File: config.mk
export PLATFORM = asap7
export DESIGN_NAME = denumerate
export DESIGN_NICKNAME = d
export VERILOG_FILES = /design/src/rtl/enum_pkg.sv /design/src/rtl/perm_pick.sv /design/src/rtl/denumerate.sv
export SDC_FILE = /design/constraint.sdc
export NUM_CORES = 1
export LEC_CHECK = 0
export BUFFER_PORTS_ARGS = -buffer_cell BUFx2_ASAP7_75t_R
export CAP_MARGIN = 15
export CORE_ASPECT_RATIO = 1.25
export CORE_MARGIN = 1
export CORE_UTILIZATION = 55
export CORNER = BC
export DETAILED_ROUTE_END_ITERATION = 16
export PLACE_DENSITY = 0.78
export SLEW_MARGIN = 20
export SYNTH_ARGS = -nofsm -noshare
export SYNTH_HDL_FRONTEND = slang
export SYNTH_SLANG_ARGS = --single-unit
export TNS_END_PERCENT = 100
File: constraint.sdc
# times in ps, capacitances in fF
create_clock -name clk -period 200 [get_ports clk]
set_input_delay 40 -clock clk [delete_from_list [all_inputs] [get_ports clk]]
set_output_delay 40 -clock clk [all_outputs]
set_load 2 [all_outputs]
File: src/rtl/enum_pkg.sv
// Shared definitions for the permutation enumerator / denumerator pair.
//
// Rank convention: a permutation is the sequence p[0..N-1] of {0..N-1},
// packed with p[i] at prm[i*L +: L]. Its rank is the lexicographic rank over
// all N! permutations with p[0] the most significant position, so rank 0 is
// the identity and rank N!-1 is the reversed sequence. Both the enumerator
// and the denumerator use this convention, so they are exact inverses.
package enum_pkg;

  // Default number of LUT inputs being permuted (supported range 2..8).
  localparam int ENUM_N = 4;

  // Constant-foldable factorial, used for index widths and range checks.
  function automatic int factorial(input int n);
    int f;
    f = 1;
    for (int i = 2; i <= n; i++) begin
      f = f * i;
    end
    return f;
  endfunction

  localparam int ENUM_L  = $clog2(ENUM_N);
  localparam int ENUM_EW = $clog2(factorial(ENUM_N));

  typedef enum logic [1:0] {
    ST_IDLE  = 2'd0,
    ST_DIGIT = 2'd1,
    ST_PICK  = 2'd2,
    ST_DONE  = 2'd3
  } dn_state_e;

endpackage

File: src/rtl/perm_pick.sv
// Selects the digit-th (0-based) element of {0..N-1} whose bit is still
// clear in the used mask. Purely combinational.
module perm_pick
  import enum_pkg::*;
#(
  parameter int N = ENUM_N,
  parameter int L = $clog2(N)
) (
  input  logic [N-1:0] used,
  input  logic [L-1:0] digit,
  output logic [L-1:0] elem
);

  logic [L:0] cnt;
  logic       found;

  // Walk the mask from element 0 upwards, counting free slots until the
  // requested one is reached.
  always_comb begin
    // NOTE: every variable gets a default before any branch so that no path
    // leaves it unassigned; otherwise synthesis infers a latch.
    elem  = '0;
    cnt   = '0;
    found = 1'b0;
    for (int b = 0; b < N; b++) begin
      if (!used[b] && !found) begin
        if (cnt == {1'b0, digit}) begin
          elem  = L'(b);
          found = 1'b1;
        end
        cnt = cnt + 1'b1;
      end
    end
  end

endmodule

File: src/rtl/denumerate.sv
// Expands a permutation rank back into the packed permutation.
// Phase 1 (DIGIT) extracts factoradic digits by repeated division by
// k = 2..N; phase 2 (PICK) turns each digit into an element by choosing the
// digit-th unused value. Valid/ready handshakes on input and output.
module denumerate
  import enum_pkg::*;
#(
  parameter int N  = ENUM_N,
  parameter int L  = $clog2(N),
  parameter int EW = $clog2(factorial(N))
) (
  input  logic           clk,
  input  logic           rst,
  input  logic [EW-1:0]  enm,
  input  logic           in_vld,
  output logic           in_rdy,
  output logic [N*L-1:0] prm,
  output logic           err,
  output logic           out_vld,
  input  logic           out_rdy
);

  localparam int FACT_N = factorial(N);
  // k counts up to N inclusive, so it needs one bit more than an element.
  localparam int KW = L + 1;
  // Working width for the divide step; wide enough to hold divisors up to 8
  // even when EW is tiny.
  localparam int DW = EW + 4;

  dn_state_e              state_q, state_d;
  logic [EW-1:0]          rem_q, rem_d;
  logic [KW-1:0]          k_q, k_d;
  logic [L-1:0]           i_q, i_d;
  logic [N-1:0]           used_q, used_d;
  logic [N-1:0][L-1:0]    digits_q, digits_d;
  logic [N-1:0][L-1:0]    prm_q, prm_d;
  logic                   err_q, err_d;
  logic                   out_vld_q, out_vld_d;
  logic                   in_rdy_q, in_rdy_d;

  logic [DW-1:0]          rem_ext;
  logic [EW-1:0]          div_quot;
  logic [L-1:0]           div_rem;
  logic [L-1:0]           pick_elem;
  logic                   out_of_range;

  assign out_of_range = (32'(enm) >= FACT_N);

  // Divide the running remainder by the current k; k is a small variable,
  // so select among divisions by each constant 2..N.
  always_comb begin
    rem_ext  = DW'(rem_q);
    div_quot = rem_q;
    div_rem  = '0;
    for (int c = 2; c <= N; c++) begin
      if (int'(k_q) == c) begin
        div_quot = EW'(rem_ext / DW'(c));
        div_rem  = L'(rem_ext % DW'(c));
      end
    end
  end

  perm_pick #(
    .N (N),
    .L (L)
  ) u_pick (
    .used  (used_q),
    .digit (digits_q[i_q]),
    .elem  (pick_elem)
  );

  // Next-state and next-output logic for the IDLE/DIGIT/PICK/DONE sequence.
  always_comb begin
    state_d   = state_q;
    rem_d     = rem_q;
    k_d       = k_q;
    i_d       = i_q;
    used_d    = used_q;
    digits_d  = digits_q;
    prm_d     = prm_q;
    err_d     = err_q;
    out_vld_d = out_vld_q;
    in_rdy_d  = in_rdy_q;

    unique case (state_q)
      ST_IDLE: begin
        if (in_vld) begin
          rem_d    = enm;
          in_rdy_d = 1'b0;
          if (out_of_range) begin
            // out_vld rises one cycle later, from DONE.
            err_d   = 1'b1;
            prm_d   = '0;
            state_d = ST_DONE;
          end else begin
            used_d   = '0;
            digits_d = '0;
            k_d      = KW'(2);
            state_d  = ST_DIGIT;
          end
        end
      end

      ST_DIGIT: begin
        // Digit for divisor k lands at position N-k; d[N-1] stays 0.
        for (int j = 0; j < N; j++) begin
          if (j == N - int'(k_q)) begin
            digits_d[j] = div_rem;
          end
        end
        rem_d = div_quot;
        k_d   = k_q + 1'b1;
        if (k_q == KW'(N)) begin
          i_d     = '0;
          state_d = ST_PICK;
        end
      end

      ST_PICK: begin
        prm_d[i_q]        = pick_elem;
        used_d[pick_elem] = 1'b1;
        i_d               = i_q + 1'b1;
        if (i_q == L'(N - 1)) begin
          out_vld_d = 1'b1;
          state_d   = ST_DONE;
        end
      end

      ST_DONE: begin
        if (!out_vld_q) begin
          out_vld_d = 1'b1;
        end else if (out_rdy) begin
          out_vld_d = 1'b0;
          err_d     = 1'b0;
          in_rdy_d  = 1'b1;
          state_d   = ST_IDLE;
        end
      end

      default: begin
        state_d = ST_IDLE;
      end
    endcase
  end

  // State and datapath registers with synchronous reset.
  always_ff @(posedge clk) begin
    if (rst) begin
      state_q   <= ST_IDLE;
      rem_q     <= '0;
      k_q       <= '0;
      i_q       <= '0;
      used_q    <= '0;
      // NOTE: the digit register file is reset as well: it is only N*L bits
      // of flops, and a defined reset image keeps prm/err reproducible.
      digits_q  <= '0;
      prm_q     <= '0;
      err_q     <= 1'b0;
      out_vld_q <= 1'b0;
      in_rdy_q  <= 1'b1;
    end else begin
      // NOTE: non-blocking assignments here, so every flop samples the
      // pre-edge value of every other flop regardless of statement order.
      state_q   <= state_d;
      rem_q     <= rem_d;
      k_q       <= k_d;
      i_q       <= i_d;
      used_q    <= used_d;
      digits_q  <= digits_d;
      prm_q     <= prm_d;
      err_q     <= err_d;
      out_vld_q <= out_vld_d;
      in_rdy_q  <= in_rdy_d;
    end
  end

  assign prm     = prm_q;
  assign err     = err_q;
  assign out_vld = out_vld_q;
  assign in_rdy  = in_rdy_q;

endmodule

# Word-level counts from Yosys, hierarchy flattened
# Index checks and enable logic that the tools add are counted.
[word_totals]
regBits = 35
in_bits = 9
output_inout_bits = 11
[op_classes]
n_addsub = 5
n_div = 2
order_cmp = 5
n_eq_ne = 26
muxes = 68
bitwise = 1
reduce_logical = 32
[op_table]
columns = ["cell", "n"]
rows = [
  ["$mux 2", 20],
  ["$logic_not 32->1", 1],
  ["$mux 8", 4],
  ["$pmux 8 s2", 2],
  ["$ne 2x2->1 const B", 11],
  ["$mux 1", 20],
  ["$mux 5", 4],
  ["$reduce_and 4->1", 5],
  ["$eq 3x3->1 const B", 4],
  ["$mux 3", 4],
  ["$reduce_and 3->1", 4],
  ["$pmux 5 s2", 1],
  ["$reduce_and 5->1", 2],
  ["$reduce_bool 2->1", 5],
  ["$div 5x2->9 const B", 1],
  ["$mod 5x2->9 const B", 1],
  ["$bwmux 8", 1],
  ["$eq 3x4->1 const A", 2],
  ["$mux 4", 2],
  ["$pmux 2 s4", 1],
  ["$pmux 4 s2", 1],
  ["$add 3x1->3 const B", 2],
  ["$eq 2x2->1 const B", 3],
  ["$eq 3x2->1", 2],
  ["21 further kinds", 36],
]

# Logic depth before layout (Yosys ltp)
[logic_depth]
ltp_word = 20
depth_mapped = 8
mapped_depth_nobuf = 7

# Cells and area by module
# A second synthesis with hierarchy kept.
[unflattened]
cells_unflattened = 292
area_unflattened_um2 = 34.540
[by_module_without_submodules]
columns = ["mod", "n_inst", "cells_each", "area_each_um2", "seq_area_each_um2"]
rows = [
  ["denumerate", 1, 262, 31.522, 10.206],
  ["perm_pick", 1, 30, 3.018, 0.000],
]

# Least setup slack after synthesis
# Ideal clock, no wire load.
[synth_timing]
kind = "flip-flop to flip-flop"
startpoint = "register i_q[0]"
endpoint = "register prm_q, in the netlist prm[2]"
t_arrival_ps = 204.2
required_time_ps = 185.6
path_slack_ps = -18.6
stages_incl_launch_ff = 8
synth_period_minus_slack_ps = 218.6
path_cell_list = "DFFHQNx1 > AND2x2 > AO211x2 > AND3x1 > AOI211x1 > OR3x1 > OA33x2 > OAI21x1"
[synth_between]
elab_chain_cells = 16
[synth_lines]
columns = ["element", "line", "text"]
rows = [
  ["start: declaration", "denumerate.sv:33", "logic [L-1:0] i_q, i_d;"],
  ["start signal: assignment", "denumerate.sv:167", "i_q <= i_d;"],
  ["parallel branches: the longest is 14 deep, another holds $add 3x1->3", "--", ""],
  ["$bwmux 8 *", "denumerate.sv:120", "prm_d[i_q] = pick_elem;"],
  ["$pmux 8 s2 *", "denumerate.sv:85", "unique case (state_q)"],
  ["end signal: assignment", "denumerate.sv:170", "prm_q <= prm_d;"],
  ["end: declaration", "denumerate.sv:36", "logic [N-1:0][L-1:0] prm_q, prm_d;"],
]
# Every way passes the cells marked *. The select of a mux whose other input is x is not followed.
# A chain may end at the register's enable or synchronous reset.

# Final worst setup path
[layout_timing]
startpoint = "register i_q[0]"
endpoint = "register prm_q, in the netlist prm[3]"
# Same word-level chain as after synthesis.

==> key figures <==
Placed design
  – Gpl congestion: about 0.57
  – PortBufs: 19
  – Place WS: -21.0 ps
  – Final HPWL DP: 576 um

Synthesis
  – Synthesized instance count: 325
  – Synthesized net count: 334
  – FFs w/ async S/R, synth: 0%
  – Yosys cell types: 36
  – Syn. warnings: 1
  – Cell area after synthesis: between 30 and 40 um^2
  – Top FF cell, synth: DFFHQNx1
  – Syn Area/Cell: 0.117 um^2
  – Cell taking the most area after synthesis: DFFHQNx1
  – Post-synth top area share: between 20% and 30%
  – Largest cells by area after synthesis: DFFHQNx1, AO21x1, OA21x2
  – Synthesis-stage register bit count: 35
  – Sequential area share after synthesis: 26.7%

Worst setup path
  – Crit start category: register
  – Slowest cell on the critical path: DFFHQNx2
  – CP delay by family, top: compound AO/OA/AOI/OAI gates
  – CP Max Fanout: 8
  – Crit path arrival time: 262 ps
  – WP buf/inv: 2
  – Worst path required time: 240 ps
  – CP Cell Sequence: INVx4, BUFx6f, AOI211x1, OA21x2, OA33x2, AOI221x1, NOR2x1, AO32x1
  – CP endpoint kind: register
  – Setup CP Type: register to register
  – CP peak stage delay: 58 ps

STA
  – Finish-stage setup viols: 14
  – Tmin final: 222 ps
  – Fmax: 4.50 GHz
  – Final worst setup slack: -22.1 ps
  – Tcrit/Tclk final: 111%
  – Final hold violation count: 0
  – Slew at the pin closest to its max-slew limit: 61.2 ps
  – Skew final: 3.94 ps
  – RSZ-0062 raised after global routing: yes
  – Number of max-slew violations in the final report: 0
  – Setup TNS: -196 ps
  – Worst slew margin: 80.9%

Routing
  – DRC: 0
  – Vias per cell: 6.68
  – TritonRoute pass-1 iters: 4
  – Vias: roughly 3100
  – Antenna-violating nets left: 0
  – Routed wire per std cell: ~1.6 um
  – DRT iter0 DRCs: 91
  – WL final: 740 um

Status
  – Violated checks: setup timing
  – Status: complete, but fails checks

Clocking
  – Total clock sinks: 35
  – H-tree lvl count: 2
  – TritonCTS clock tree: done
  – Reg clk slew, reported paths: 28 ps
  – Clock Path Buffers: 2
  – Worst-skew pair later-pin latency: roughly 40 ps
  – Num CTS Buffers: 5
  – Root buffer cell: BUFx2

Global routing
  – Global-route wire length before repair: ~1.2 mm
  – Global Route Usage Sum: 8.78%
  – Largest net degree at the start of global routing: 25
  – Vias in the first global route: 2931
  – Total gr overflow: 0

Finish
  – Most frequent cells in the layout: BUFx3, INVx1, DFFHQNx1
  – ANT cells: 0
  – Layout cell share with drive strength beyond 1: between 40% and 50%
  – Nets: 397
  – P&R area growth vs syn: 21.9%
  – Most common cell after layout, fill and taps aside: BUFx3
  – Fin util: a little under 70%

Floorplanning
  – Top Ports: 20
  – DIE AREA: ~110 um^2
  – Initial core utilization: a little under three fifths
  – Core region area: between 60 and 70 um^2
  – Die extent in x: 9.45 um
  – Cell Rows: 34
  – Die height: around 11 um

Hold path
  – Hold Crit Class: input pin to register

Flow run
  – Max Cap Viol: 0

Power
  – Leak Pwr: ~0.033 uW
  – P per Cell Area: 38200 nW/um^2
  – Worst vdd ir: 7940 uV
[cell usage after synthesis, drive strengths merged (2+ instances only)]
cell type and number:
OAI22 3, OA21 22, AOI211 6, AND2 23, AO211 4, OR2 4, OA33 2, OR4 2
INV 39, NOR2 21, AO221 8, OR3 24, OAI21 14, AND3 17, AOI21 10, DFFHQN 35
AO21 28, NAND2 16, AND4 4, BUF 21, XNOR2 7, OA211 4, AO32 6
[routing by layer]
metal | routed length, um | track usage [%]
M2 | 252 | 17.6
M3 | 414 | 20.7
M4 | 52 | 1.66
M5 | 21 | 1.98
M6 | 0 | 0
M7 | 0 | 0
[final timing paths]
path | from | endpoint | slack, ps | cells past startpoint
hold / removal | rst | used_q[3] | 22 | 3
setup / recovery | i_q[0] | prm[3] | -22 | 8
setup reg to reg | i_q[0] | prm[3] | -22 | 8
hold reg to reg | prm[6] | prm[6] | 37 | 1
[power breakdown]
group          total (uW)  internal (uW)  switching, uW
Combinational        1170            586            587
Sequential            426            369           57.1
Clock                 177           75.0            102
Total                1780           1030            746
[layout make-up]
type / instances / area (um^2)
repair buffers: 77 / 7.04
well taps: 68 / 1.98
inverters: 39 / 1.81
multi-input cells: 230 / 24.6
fillers: 366 / 21.4
clock inverters: 2 / 0.175
clock buffers: 6 / 0.598
flip-flops and latches: 35 / 10.3
[flip-flops by register name, summed over array words and instances, names as in the netlist]
| signal | flops |
|---|---|
| digits_q | 8 |
| prm | 8 |
| rem_q | 5 |
| used_q | 4 |
| k_q | 3 |
| i_q | 2 |
| state_q | 2 |
| err | 1 |
| in_rdy | 1 |
| out_vld | 1 |
[cell families (layout without fill, tap and decap cells)]
family                     count (synthesis)  after routing  synth area share, %
buffers and inverters                     60            124                 9.63
AOI/OAI and AO/OA                        109            109                 33.8
DFF                                       35             35                 26.7
and+or+nand+nor                          113            113                 26.5
xor gates and xnor gates                   7              7                 3.02
adders and majority gates                  1              1                0.344
[metrics by stage]
| step | hold WS [ps] | cell area (um^2) | power [uW] | cells |
|---|---|---|---|---|
| detailed placement | 35.7 | 44.5 | 1560 | 444 |
| finish | 22.2 | 46.5 | 1780 | 457 |
| CTS | 21.9 | 45.8 | 1750 | 453 |
| floorplan | 34.5 | 38.2 | 1350 | 325 |
| global route | 20.2 | 46.5 | 1840 | 457 |
| global placement | 35.8 | 44.5 | 1560 | 444 |
[worst register-to-register path, stage by stage (launching register included)]
cell	delay, ps
DFFHQNx2	58
INVx4	16
BUFx6f	16
AOI211x1	18
OA21x2	25
OA33x2	31
AOI221x1	17
NOR2x1	18
AO32x1	24
[timing repair]
item	4_1_cts	5_1_grt
pin swaps	12	8
setup endpoints to repair	18	20
resized for setup	7	10
setup buffers	1	4
hold buffers	0	0
endpoints found under the hold margin	0	0
Power figures use the tool's default switching activity.
